[config.mk]
export PLATFORM = asap7
export DESIGN_NAME = spi_arb_flat
export DESIGN_NICKNAME = d
export VERILOG_FILES = /design/src/rtl/spi_arb_if.sv /design/src/rtl/spi_arb.sv /design/src/flat_wrapper.sv
export SDC_FILE = /design/constraint.sdc
export NUM_CORES = 1
export LEC_CHECK = 0
export ABC_AREA = 0
export BUFFER_PORTS_ARGS = -buffer_cell BUFx2_ASAP7_75t_R
export CAP_MARGIN = 30
export CORE_MARGIN = 0.75
export CORE_UTILIZATION = 40
export CORNER = TC
export DETAILED_ROUTE_END_ITERATION = 6
export MAX_ROUTING_LAYER = M5
export PLACE_DENSITY_LB_ADDON = 0.15
export SYNTH_ARGS = -nofsm -noshare
export SYNTH_HDL_FRONTEND = slang
export SYNTH_SLANG_ARGS = --single-unit
[constraint.sdc]
# times in ps, capacitances in fF
create_clock -name clk -period 320 [get_ports clk]
set_input_delay 96 -clock clk [delete_from_list [all_inputs] [get_ports clk]]
set_output_delay 96 -clock clk [all_outputs]
set_load 1 [all_outputs]
[src/rtl/spi_arb_if.sv]
// Requester-side bundle of the spi arbiter: per-requester request/byte handshake
// plus the shared rx byte. The requesters are the master, the arbiter the slave.
interface spi_arb_if #(
    parameter int unsigned NREQ = 2
);
    logic [NREQ-1:0]       req;
    logic [NREQ-1:0][1:0]  dev;
    logic [NREQ-1:0][7:0]  len;
    logic [NREQ-1:0][7:0]  tx_data;
    logic [NREQ-1:0]       tx_take;
    logic [7:0]            rx_data;
    logic [NREQ-1:0]       rx_valid;
    logic [NREQ-1:0]       done;
    logic [NREQ-1:0]       err;
    logic [NREQ-1:0]       grant;

    modport master (
        output req, dev, len, tx_data,
        input  tx_take, rx_data, rx_valid, done, err, grant
    );

    modport slave (
        input  req, dev, len, tx_data,
        output tx_take, rx_data, rx_valid, done, err, grant
    );
endinterface

[src/rtl/spi_arb.sv]
// Round-robin arbiter and byte sequencer sharing one spi controller register port
// between NREQ requesters; each granted requester runs a len+1 byte transaction.
module spi_arb #(
    parameter int unsigned NREQ    = 2,
    parameter int unsigned TIMEOUT = 4095
) (
    input  logic       clk,
    input  logic       reset,
    spi_arb_if.slave   rq,
    output logic [2:0] spi_addr_o,
    output logic [7:0] spi_wdata_o,
    output logic [1:0] spi_sel_o,
    output logic       spi_read_o,
    output logic       spi_write_o,
    input  logic [7:0] spi_rdata_i,
    input  logic       spi_int_i
);

    localparam int unsigned IW = (NREQ > 1) ? $clog2(NREQ) : 1;
    localparam int unsigned CW = IW + 1;
    localparam int unsigned TW = 12;
    localparam int unsigned BW = 8;
    localparam int unsigned AW = 3;

    localparam logic [AW-1:0] ADDR_CTRL = AW'(0);
    localparam logic [AW-1:0] ADDR_DATA = AW'(1);

    typedef enum logic [2:0] {
        S_IDLE,
        S_START,
        S_WAIT,
        S_XFER,
        S_NEXT,
        S_ABORT
    } state_e;

    state_e          state_q;
    logic [IW-1:0]   g_q;
    logic [IW-1:0]   rr_q;
    logic [BW-1:0]   cnt_q;
    logic [TW-1:0]   tmo_q;
    logic [AW-1:0]   addr_q;
    logic [BW-1:0]   wdata_q;
    logic [1:0]      sel_q;
    logic            read_q;
    logic            write_q;
    logic [NREQ-1:0] take_q;
    logic [NREQ-1:0] rxv_q;
    logic [NREQ-1:0] done_q;
    logic [NREQ-1:0] err_q;
    logic [NREQ-1:0] grant_q;

    // First requester at or after the round-robin pointer, wrapping.
    logic            pick_found_c;
    logic [IW-1:0]   pick_idx_c;
    logic [CW-1:0]   cand_c;

    always_comb begin
        pick_found_c = 1'b0;
        pick_idx_c   = rr_q;
        cand_c       = '0;
        for (int unsigned i = 0; i < NREQ; i++) begin
            cand_c = CW'(rr_q) + CW'(i);
            if (cand_c >= CW'(NREQ)) begin
                cand_c = cand_c - CW'(NREQ);
            end
            if (!pick_found_c && rq.req[IW'(cand_c)]) begin
                pick_found_c = 1'b1;
                pick_idx_c   = IW'(cand_c);
            end
        end
    end

    logic [NREQ-1:0] pick_oh_c;
    logic [NREQ-1:0] g_oh_c;
    logic [IW-1:0]   rr_next_c;
    logic [TW-1:0]   tmo_inc_c;
    logic            tmo_hit_c;

    assign pick_oh_c = NREQ'(1) << pick_idx_c;
    assign g_oh_c    = NREQ'(1) << g_q;
    assign rr_next_c = (g_q == IW'(NREQ - 1)) ? '0 : g_q + IW'(1);
    assign tmo_inc_c = tmo_q + TW'(1);
    assign tmo_hit_c = (tmo_inc_c == TW'(TIMEOUT));

    // Outputs are registered for the state being entered, so each pulse lines up
    // with the cycle the FSM spends in that state.
    always_ff @(posedge clk) begin
        if (reset) begin
            state_q <= S_IDLE;
            g_q     <= '0;
            rr_q    <= '0;
            cnt_q   <= '0;
            tmo_q   <= '0;
            addr_q  <= '0;
            wdata_q <= '0;
            sel_q   <= '0;
            read_q  <= 1'b0;
            write_q <= 1'b0;
            take_q  <= '0;
            rxv_q   <= '0;
            done_q  <= '0;
            err_q   <= '0;
            grant_q <= '0;
        end else begin
            read_q  <= 1'b0;
            write_q <= 1'b0;
            take_q  <= '0;
            rxv_q   <= '0;
            done_q  <= '0;
            err_q   <= '0;

            case (state_q)
                S_IDLE: begin
                    if (pick_found_c) begin
                        g_q     <= pick_idx_c;
                        sel_q   <= rq.dev[pick_idx_c];
                        cnt_q   <= rq.len[pick_idx_c];
                        grant_q <= pick_oh_c;
                        write_q <= 1'b1;
                        addr_q  <= ADDR_CTRL;
                        wdata_q <= rq.tx_data[pick_idx_c];
                        take_q  <= pick_oh_c;
                        state_q <= S_START;
                    end
                end

                S_START: begin
                    tmo_q   <= '0;
                    state_q <= S_WAIT;
                end

                S_WAIT: begin
                    if (spi_int_i) begin
                        read_q  <= 1'b1;
                        rxv_q   <= g_oh_c;
                        if (cnt_q == '0) begin
                            addr_q <= ADDR_CTRL;
                            done_q <= g_oh_c;
                        end else begin
                            addr_q <= ADDR_DATA;
                        end
                        state_q <= S_XFER;
                    end else begin
                        tmo_q <= tmo_inc_c;
                        if (tmo_hit_c) begin
                            read_q  <= 1'b1;
                            addr_q  <= ADDR_CTRL;
                            err_q   <= g_oh_c;
                            state_q <= S_ABORT;
                        end
                    end
                end

                S_XFER: begin
                    if (cnt_q == '0) begin
                        grant_q <= '0;
                        rr_q    <= rr_next_c;
                        state_q <= S_IDLE;
                    end else begin
                        write_q <= 1'b1;
                        addr_q  <= ADDR_DATA;
                        wdata_q <= rq.tx_data[g_q];
                        take_q  <= g_oh_c;
                        state_q <= S_NEXT;
                    end
                end

                S_NEXT: begin
                    cnt_q   <= cnt_q - BW'(1);
                    tmo_q   <= '0;
                    state_q <= S_WAIT;
                end

                S_ABORT: begin
                    grant_q <= '0;
                    rr_q    <= rr_next_c;
                    state_q <= S_IDLE;
                end

                default: begin
                    state_q <= S_IDLE;
                end
            endcase
        end
    end

    assign spi_addr_o  = addr_q;
    assign spi_wdata_o = wdata_q;
    assign spi_sel_o   = sel_q;
    assign spi_read_o  = read_q;
    assign spi_write_o = write_q;

    assign rq.tx_take  = take_q;
    assign rq.rx_valid = rxv_q;
    assign rq.done     = done_q;
    assign rq.err      = err_q;
    assign rq.grant    = grant_q;
    // Controller read data is combinational on the address, so it is forwarded
    // in the read cycle and zeroed whenever it is not qualified.
    assign rq.rx_data  = (|rxv_q) ? spi_rdata_i : '0;

    ap_rw_excl: assert property (@(posedge clk) disable iff (reset) !(read_q && write_q));
    ap_grant_oh: assert property (@(posedge clk) disable iff (reset) $onehot0(grant_q));

endmodule

[src/flat_wrapper.sv]
// flat-port wrapper written by rule: the top's interface ports become plain ports
module spi_arb_flat 
#(
    parameter int unsigned NREQ    = 2,
    parameter int unsigned TIMEOUT = 4095
)
  (clk, reset, spi_addr_o, spi_wdata_o, spi_sel_o, spi_read_o, spi_write_o, spi_rdata_i, spi_int_i, rq_req, rq_dev, rq_len, rq_tx_data, rq_tx_take, rq_rx_data, rq_rx_valid, rq_done, rq_err, rq_grant);
  spi_arb_if #(.NREQ(NREQ)) rq_i ();
  input  logic clk;
  input  logic reset;
  output logic [2:0] spi_addr_o;
  output logic [7:0] spi_wdata_o;
  output logic [1:0] spi_sel_o;
  output logic spi_read_o;
  output logic spi_write_o;
  input  logic [7:0] spi_rdata_i;
  input  logic spi_int_i;
  input wire logic [$bits(rq_i.req)-1:0] rq_req;
  input wire logic [$bits(rq_i.dev)-1:0] rq_dev;
  input wire logic [$bits(rq_i.len)-1:0] rq_len;
  input wire logic [$bits(rq_i.tx_data)-1:0] rq_tx_data;
  output wire logic [$bits(rq_i.tx_take)-1:0] rq_tx_take;
  output wire logic [$bits(rq_i.rx_data)-1:0] rq_rx_data;
  output wire logic [$bits(rq_i.rx_valid)-1:0] rq_rx_valid;
  output wire logic [$bits(rq_i.done)-1:0] rq_done;
  output wire logic [$bits(rq_i.err)-1:0] rq_err;
  output wire logic [$bits(rq_i.grant)-1:0] rq_grant;
  assign rq_i.req = rq_req;
  assign rq_i.dev = rq_dev;
  assign rq_i.len = rq_len;
  assign rq_i.tx_data = rq_tx_data;
  assign rq_tx_take = rq_i.tx_take;
  assign rq_rx_data = rq_i.rx_data;
  assign rq_rx_valid = rq_i.rx_valid;
  assign rq_done = rq_i.done;
  assign rq_err = rq_i.err;
  assign rq_grant = rq_i.grant;
  spi_arb #(.NREQ(NREQ), .TIMEOUT(TIMEOUT)) u_core (.clk(clk), .reset(reset), .rq(rq_i), .spi_addr_o(spi_addr_o), .spi_wdata_o(spi_wdata_o), .spi_sel_o(spi_sel_o), .spi_read_o(spi_read_o), .spi_write_o(spi_write_o), .spi_rdata_i(spi_rdata_i), .spi_int_i(spi_int_i));
endmodule
# Yosys cells after proc, flatten, opt, wreduce, memory -nomap -nowiden
# Index checks and enable logic that the tools add are counted.
totals:
  reg_bits: 50
  latch_bits: 0
  mem_bits_rw: 0
  mem_bits_ro: 0
  inputBits: 49
  output_inout_bits: 33
  word_cells: 119
  mem_count: 0
classes:
  add_sub_neg: 6
  n_mul: 0
  div: 0
  order_cmp: 6
  eq_ne: 11
  n_shift: 2
  n_mux: 51
  bitwise: 4
  reduce_logical: 24
ops:
  columns: ["operator", "n"]
  rows:
  - ["8-bit two-way mux", 10]
  - ["8-bit case mux with 2 select lines", 2]
  - ["3-bit two-way mux", 8]
  - ["12-bit case mux with 2 select lines", 1]
  - ["1-bit two-way mux", 17]
  - ["12-bit by 1-bit adder with 12-bit output (second input constant)", 1]
  - ["12-bit equality test (second input constant)", 1]
  - ["12-bit two-way mux", 1]
  - ["2-bit two-way mux", 6]
  - ["3-bit case mux with 4 select lines", 1]
  - ["2-bit AND reduction", 5]
  - ["3-bit case mux with 3 select lines", 1]
  - ["8-bit zero test", 1]
  - ["1-bit by 2-bit < comparator with 1-bit output (second input constant)", 4]
  - ["2-bit nonzero test", 4]
  - ["4-bit OR reduction", 2]
  - ["8-bit by 1-bit subtractor with 8-bit output (second input constant)", 1]
  - ["3-bit by 2-bit equality test with 1-bit output (second input constant)", 2]
  - ["3-bit equality test (second input constant)", 2]
  - ["2-bit case mux with 3 select lines", 1]
  - ["3-bit AND reduction", 2]
  - ["3-bit nonzero test", 2]
  - ["2-bit OR reduction", 3]
  - ["2-bit by 1-bit != test with 1-bit output (second input constant)", 2]
  - ["other kinds (17)", 24]

# Depth between registers and ports, before layout
# Gate-level depths: netlist of the first run.
depth:
  depth_word: 12
  mapped_depth: 7
  ltp_nobuf: 6

# Worst setup path after synthesis of the first run
# OpenSTA, ideal clock, no wires.
synth_timing:
  path_type: "reg2reg"
  startpoint: "reg u_core.cnt_q[0]"
  endpoint: "reg u_core.wdata_q[0], in the netlist u_core.spi_wdata_o[0]"
  setup_time_ps: 20.1
  arrival_time_ps: 256.2
  required_time_ps: 299.9
  path_slack_ps: 43.6
  stages_incl_launch_ff: 7
  path_buffers: 1
  period_less_slack_ps: 276.4
  cell_sequence: "DFFHQNx1 -> AND5x2 -> AND4x2 -> OR2x2 -> BUFx6f -> AO221x1 -> OA211x2"
synth_via:
  elab_chain_cells: 3
synth_lines:
  columns: ["element", "line", "rtl"]
  rows:
  - ["start: declaration", "spi_arb.sv:40", "logic [BW-1:0] cnt_q;"]
  - ["start signal: assignment", "spi_arb.sv:118", "cnt_q <= rq.len[pick_idx_c];"]
  - ["start signal: assignment", "spi_arb.sv:170", "cnt_q <= cnt_q - BW'(1);"]
  - ["8-bit zero test", "spi_arb.sv:156", "if (cnt_q == '0) begin"]
  - ["2-bit != test (no source line)", null, null]
  - ["3-bit AND reduction (no source line)", null, null]
  - ["end signal: assignment", "spi_arb.sv:122", "wdata_q <= rq.tx_data[pick_idx_c];"]
  - ["end signal: assignment", "spi_arb.sv:163", "wdata_q <= rq.tx_data[g_q];"]
  - ["end: declaration", "spi_arb.sv:43", "logic [BW-1:0] wdata_q;"]
# No other way between the ends.
# A chain may end at the register's enable or synchronous reset.

# Worst setup path after layout of the first run
layout_timing:
  startpoint: "reg u_core.rxv_q[1], in the netlist u_core.rq.rx_valid[1]"
  endpoint: "out rq_rx_data[5]"
layout_via:
  elab_chain_cells: 2
layout_lines:
  columns: ["element", "line", "rtl"]
  rows:
  - ["start: declaration", "spi_arb.sv:48", "logic [NREQ-1:0] rxv_q;"]
  - ["start signal: assignment", "spi_arb.sv:136", "rxv_q <= g_oh_c;"]
  - ["2-bit OR reduction", "spi_arb.sv:201", "assign rq.rx_data = (|rxv_q) ? spi_rdata_i : '0;"]
  - ["8-bit two-way mux", "spi_arb.sv:201", null]
  - ["end: declaration", "flat_wrapper.sv:23", "output wire logic [$bits(rq_i.rx_data)-1:0] rq_rx_data;"]
# No other way between the ends.

==> impl_metrics.yaml, run 1 <==
outcome:
  status: "complete, no violations"
sta:
  finalHoldViolCount: 0
  tightest_slew_ps: 84.4
  fin_setup_tns_ps: 0
  slew_headroom_pct: 73.6
  rsz0062_at_grt: "no"
  min_period_ps: 300
  slew_viol_final: 0
  fmax_ghz: 3.34
  fin_worst_skew_ps: 5.91
  setup_violations: 0
  finalCritPeriodShare_pct: 93.7
grt:
  grt_pass1_vias: 3115
  grt_start_max_net_pins: 20
  grt_use_total_pct: 10.1
  grt_pass1_wl_um: 1360
  grt-ovfl-total: 0
final_layout:
  num-nets-final: 456
  n_antenna_cell: 0
  areaGrowthSynthToFinish_pct: 21.0
  seq_area_sq_um: 14.0
  drive_gt1_share_pct: 48.4
  final_cell_mix: "BUFx2, DFFHQNx1, INVx1"
  multiInputGateArea_sq_um: 21.9
  final_util_pct: 49.6
  mostFrequentLayoutCell: "BUFx2"
  nFillCells: 568
routing:
  avgViaCountPerCell: 6.47
  vias: 3099
  final_antenna_net_count: 0
  drt-total-wl_um: 809
  drt_first_pass_iters: 4
  route.detailed.drc: 0
  first_iter_violations: 103
  wl_per_cell_um: 1.69
worst_setup_path:
  worst-r2r-cell-count: 5
  cp.arrival_ps: 204
  path_buf_inv: 1
  crit_fanout: 8
  cp_cell_sequence: "NAND2x1 -> AND2x2 -> BUFx2"
  cpLargestDelayFamily: "simple AND/OR/NAND/NOR gates"
  crit_path_end_kind: "output port"
  crit_type: "reg2out"
  r2r_slack_ps: 28
  worst-path-stages: 3
  startpoint_type: "flop"
  cp_slowest_cell: "DFFHQNx1"
  max_stage_delay_ps: 63
  crit_required_ps: 224
job:
  maxCapViolCount: 0
clock_tree:
  clockRootBuffer: "BUFx2"
  numCtsBuffers: 5
  cts_tree: "done"
  max-clock-path-buffers: 2
  cts_sinks: 48
  h-tree-depth: 2
  ctsHoldBuffers: 0
  cts_setup_buffers: 0
  insertion_delay_ps: 57
  cts_resized: 0
  clkTransAtPathRegs_ps: 41
synth:
  ys.flop_type: "DFFHQNx1"
  yosys.area.top_type_share_pct: 35.6
  synth_area_leaders: "DFFHQNx1, AND2x2, OA21x2"
  avgSynthCellArea_sq_um: 0.121
  synth_largest_area_cell: "DFFHQNx1"
  async_flop_share_pct: 0
  syn_area_sq_um: 39.3
  yosys_warnings: 1
  syn_inst: 324
  synth_cell_types: 33
  synth_seq_cells: 48
  seq_area_frac_synth_pct: 35.6
worst_hold_path:
  hold_class: "reg2reg"
  hold-path-cell-count: 1
power:
  combPwrFrac_pct: 40.0
  p_per_area_nw_per_um2: 10800
  power.switching_mw: 0.169
  p_sw_share_pct: 32.8
  power_frac_clock_pct: 15.8
  p_int_mw: 0.346
  p_leak_nw: 42.6
  seq_power_share_pct: 44.2
  max-vdd-ir-drop_v: 0.00262
placed_design:
  place_congestion: 0.615
  io_buffers: 79
  hpwlAfterDp_um: 644
floorplanning:
  die_area_sq_um: 130
  io_pins: 82
  num_rows: 36
  initial_core_util_pct: 41.0
  dieWidth_um: 11.4
  fp.coreArea_sq_um: 96.1
  die_y_um: 11.4
## worst register-to-register path, delay by kind of cell (launching register included)
family             cells  stage delay [ps]
DFF                    1               73
and+or+nand+nor        3              142
AOI/OAI and AO/OA      2               66
## flip-flops by register name (all words and copies together), names as in the netlist
signal	count
u_core.rq.err	2
u_core.spi_read_o	1
u_core.spi_wdata_o	8
u_core.rq.rx_valid	2
u_core.rq.tx_take	2
u_core.cnt_q	8
u_core.rq.grant	2
u_core.state_q	3
u_core.rq.done	2
u_core.spi_sel_o	2
u_core.spi_addr_o	1
u_core.rr_q	1
u_core.g_q	1
u_core.spi_write_o	1
u_core.tmo_q	12
## path summary, 6_finish.rpt
path / startpoint / endpoint
setup / recovery: u_core.rq.rx_valid[1] / rq_rx_data[5]
hold / removal: u_core.tmo_q[4] / u_core.tmo_q[4]
setup reg to reg: u_core.cnt_q[3] / u_core.spi_wdata_o[5]
hold reg to reg: u_core.tmo_q[4] / u_core.tmo_q[4]
## cells in the mapped netlist, drive strengths merged, types with 8 or more instances
| library cell | n |
|---|---|
| AND2 | 37 |
| NOR2 | 11 |
| AO21 | 23 |
| OA211 | 15 |
| BUF | 18 |
| DFFHQN | 48 |
| OA21 | 24 |
| OR3 | 15 |
| OR2 | 8 |
| AND3 | 12 |
| NAND2 | 16 |
| AOI21 | 12 |
| INV | 42 |
| AO221 | 10 |
## through the flow
stage / instance area [sq um] / setup slack (ps) / instances / power (mW) / hold slack [ps]
6_report: 47.6 / 20.2 / 479 / 0.514 / 55.8
5_1_grt: 47.6 / 9.62 / 479 / 0.534 / 58.4
4_1_cts: 47.6 / 17.6 / 479 / 0.517 / 55.5
3_5_place_dp: 47.0 / 24.9 / 472 / 0.441 / 56.5
3_3_place_gp: 47.0 / 26.0 / 472 / 0.442 / 56.5
2_1_floorplan: 39.4 / 43.6 / 325 / 0.395 / 54.1
## kinds of logic (layout without fill, tap and decap cells)
| group | count (synthesis) | in the layout | share of synthesized area [%] |
|---|---|---|---|
| AO/OA/AOI/OAI | 92 | 92 | 25.7 |
| XOR/XNOR | 4 | 4 | 1.63 |
| adder cells (fa/ha/maj) | 2 | 2 | 0.667 |
| buffers and inverters | 60 | 142 | 8.60 |
| flip-flops | 48 | 48 | 35.6 |
| other | 1 | 2 | 0.111 |
| AND/OR/NAND/NOR | 117 | 117 | 27.7 |
## routing by layer
| layer | track usage (%) | routed length [um] | vias to the layer above |
|---|---|---|---|
| M7 | - | 0 | - |
| M6 | - | 0 | 0 |
| M5 | 3.65 | 51 | 0 |
| M4 | 1.74 | 39 | 68 |
| M3 | 16.3 | 406 | 158 |
| M2 | 15.9 | 311 | 1600 |
| M1 | - | - | 1273 |
## final cells by class
class                           count  share of cell area [%]
Clock buffer                        7                    1.26
Inverter                           42                    3.92
Multi-Input combinational cell    215                    46.0
Sequential cell                    48                    29.4
Tap cell                           72                    4.41
Tie cell                            2                   0.184
Timing Repair Buffer               93                    14.8
## power groups by stage
stage | sequential [mW] | clock, mW | combinational (mW)
after global routing | 0.229 | 0.0876 | 0.217
after floorplan | 0.232 | 0 | 0.163
final | 0.227 | 0.0814 | 0.206
after global placement | 0.236 | 0 | 0.205
after CTS | 0.228 | 0.0832 | 0.206
after detailed placement | 0.236 | 0 | 0.206
Note: power is estimated with default switching activity, not from simulation.
==> run 2, diff against run 1 <==
==> constraint.sdc (replaced) <==
# times in ps, capacitances in fF
create_clock -name clk -period 320 [get_ports clk]
set_input_delay 32 -clock clk [delete_from_list [all_inputs] [get_ports clk]]
set_output_delay 32 -clock clk [all_outputs]
set_load 1 [all_outputs]
==> run 2 against run 1 <==
Compared with the run above:
- fmax grew 3.6%
- core utilization down 0.20 points
- total power down 0.31%
- cell count is 0.63% lower
- critical path type is now reg2reg
- largest power group unchanged
==> impl_metrics.yaml, run 2 (same netlist as run 1, synthesis figures left out) <==
worst_setup_path:
  max_stage_delay_ps: 75
  crit_path_end_kind: "flop"
  worst-r2r-cell-count: 6
  cpLargestDelayFamily: "simple AND/OR/NAND/NOR gates"
  cp_cell_sequence: "AND5x2 -> AND4x2 -> NOR2x1 -> OR3x1 -> NAND2x1 -> OA211x2"
  cp_slowest_cell: "DFFHQNx1"
  startpoint_type: "flop"
  crit_type: "reg2reg"
  r2r-start: "u_core.cnt_q[1]"
  crit_required_ps: 365
  path_buf_inv: 0
  cp.arrival_ps: 335
  r2r-end: "u_core.rr_q"
  crit_fanout: 6
  r2r_slack_ps: 31
grt:
  grt_pass1_vias: 3079
  grt_use_total_pct: 9.45
  busiest_layer: "M3"
  grt_use_m3_pct: 15.4
  grt_start_max_net_pins: 20
  grt_pass1_wl_um: 1280
  grt.m2_usage_pct: 14.8
  use_m4_pct: 1.89
  grt-ovfl-total: 0
routing:
  route.detailed.drc: 0
  wl_m2_um: 303
  first_iter_violations: 69
  vias: 3036
  wl_per_cell_um: 1.62
  drt-total-wl_um: 770
  drt_first_pass_iters: 4
  wl_m4_um: 36
  m3_length_um: 384
  avgViaCountPerCell: 6.38
  final_antenna_net_count: 0
floorplanning:
  dieWidth_um: 11.4
  io_pins: 82
  fp.coreArea_sq_um: 96.1
  die_y_um: 11.4
  num_rows: 36
  die_area_sq_um: 130
  initial_core_util_pct: 41.0
final_layout:
  multiInputGateArea_sq_um: 21.9
  final_cell_mix: "BUFx2, DFFHQNx1, INVx1"
  drive_gt1_share_pct: 48.0
  fin_cells: 476
  seq_area_sq_um: 14.0
  nFillCells: 534
  num-nets-final: 452
  n_antenna_cell: 0
  areaGrowthSynthToFinish_pct: 20.5
  final_area_sq_um: 47.4
  largest_reg_flops: 12
  largest-register: "u_core.tmo_q"
  final_util_pct: 49.4
  mostFrequentLayoutCell: "BUFx2"
power:
  combPwrFrac_pct: 39.1
  power.switching_mw: 0.171
  max-vdd-ir-drop_v: 0.00279
  total_power_mw: 0.513
  p_per_area_nw_per_um2: 10800
  p_int_mw: 0.341
  p_sw_share_pct: 33.4
  power_frac_clock_pct: 16.3
  p_leak_nw: 42.3
  seq_power_share_pct: 44.5
sta:
  fin_setup_tns_ps: 0
  finalCritPeriodShare_pct: 90.4
  fmax_ghz: 3.46
  slew_viol_final: 0
  tightest_slew_ps: 90.7
  setup_violations: 0
  slew_headroom_pct: 71.7
  holdWs_ps: 10.4
  fin_worst_skew_ps: 6.66
  rsz0062_at_grt: "no"
  finalHoldViolCount: 0
  fin_ws_ps: 30.6
  min_period_ps: 289
worst_hold_path:
  hold_end: "u_core.tmo_q[8]"
  hold_class: "in2reg"
  holdCritStartpoint: "reset"
  hold-path-cell-count: 3
clock_tree:
  cts_resized: 0
  cts_tree: "done"
  numCtsBuffers: 5
  clkTransAtPathRegs_ps: 45
  insertion_delay_ps: 58
  cts_setup_buffers: 0
  max-clock-path-buffers: 2
  ctsHoldBuffers: 1
  clockRootBuffer: "BUFx2"
  h-tree-depth: 2
  cts_sinks: 48
placed_design:
  place_congestion: 0.594
  place_area_sq_um: 46.7
  place_ws_ps: 35.3
  io_buffers: 79
  hpwlAfterDp_um: 617
  place_inst: 467
outcome:
  status: "complete, no violations"
job:
  maxCapViolCount: 0
## run 2: final cells by class
class | instances | share of cell area [%]
repair buffers | 89 | 14.3
flip-flops and latches | 48 | 29.5
well taps | 72 | 4.43
tie cells | 2 | 0.185
inverters | 42 | 3.94
clock buffers | 6 | 1.01
multi-input cells | 215 | 46.2
clock inverters | 2 | 0.369
## run 2: worst max path at each step
| stage | cells after the start | start | slack, ps | to |
|---|---|---|---|---|
| 6_report | 6 | u_core.cnt_q[1] | 31 | u_core.rr_q |
| 5_1_grt | 6 | u_core.state_q[2] | 19 | u_core.spi_addr_o[0] |
| 4_1_cts | 5 | u_core.cnt_q[1] | 32 | u_core.spi_wdata_o[6] |
| 3_5_place_dp | 5 | u_core.cnt_q[1] | 35 | u_core.spi_wdata_o[4] |
| 3_3_place_gp | 5 | u_core.cnt_q[1] | 36 | u_core.spi_wdata_o[6] |
| 2_1_floorplan | 6 | u_core.cnt_q[0] | 44 | u_core.spi_wdata_o[0] |
## run 2: layer usage
layer	vias up	part of all wire (%)
M3	129	50
M6	0	0
M5	0	6.0
M7	-	0
M4	64	4.7
M2	1577	39
M1	1266	-
## run 2: power groups by stage
stage	clock network (mW)	registers, mW	logic (mW)
finish	0.0837	0.228	0.201
global route	0.0906	0.230	0.212
CTS	0.0860	0.229	0.202
detailed placement	0	0.237	0.201
global placement	0	0.237	0.201
floorplan	0	0.232	0.163
## run 2: worst reg2reg max path, delay by kind of cell, from the launching register on
family | cells | stage delay, ps
AND/OR/NAND/NOR | 5 | 175
AO/OA/AOI/OAI | 1 | 28
flip-flops | 1 | 75
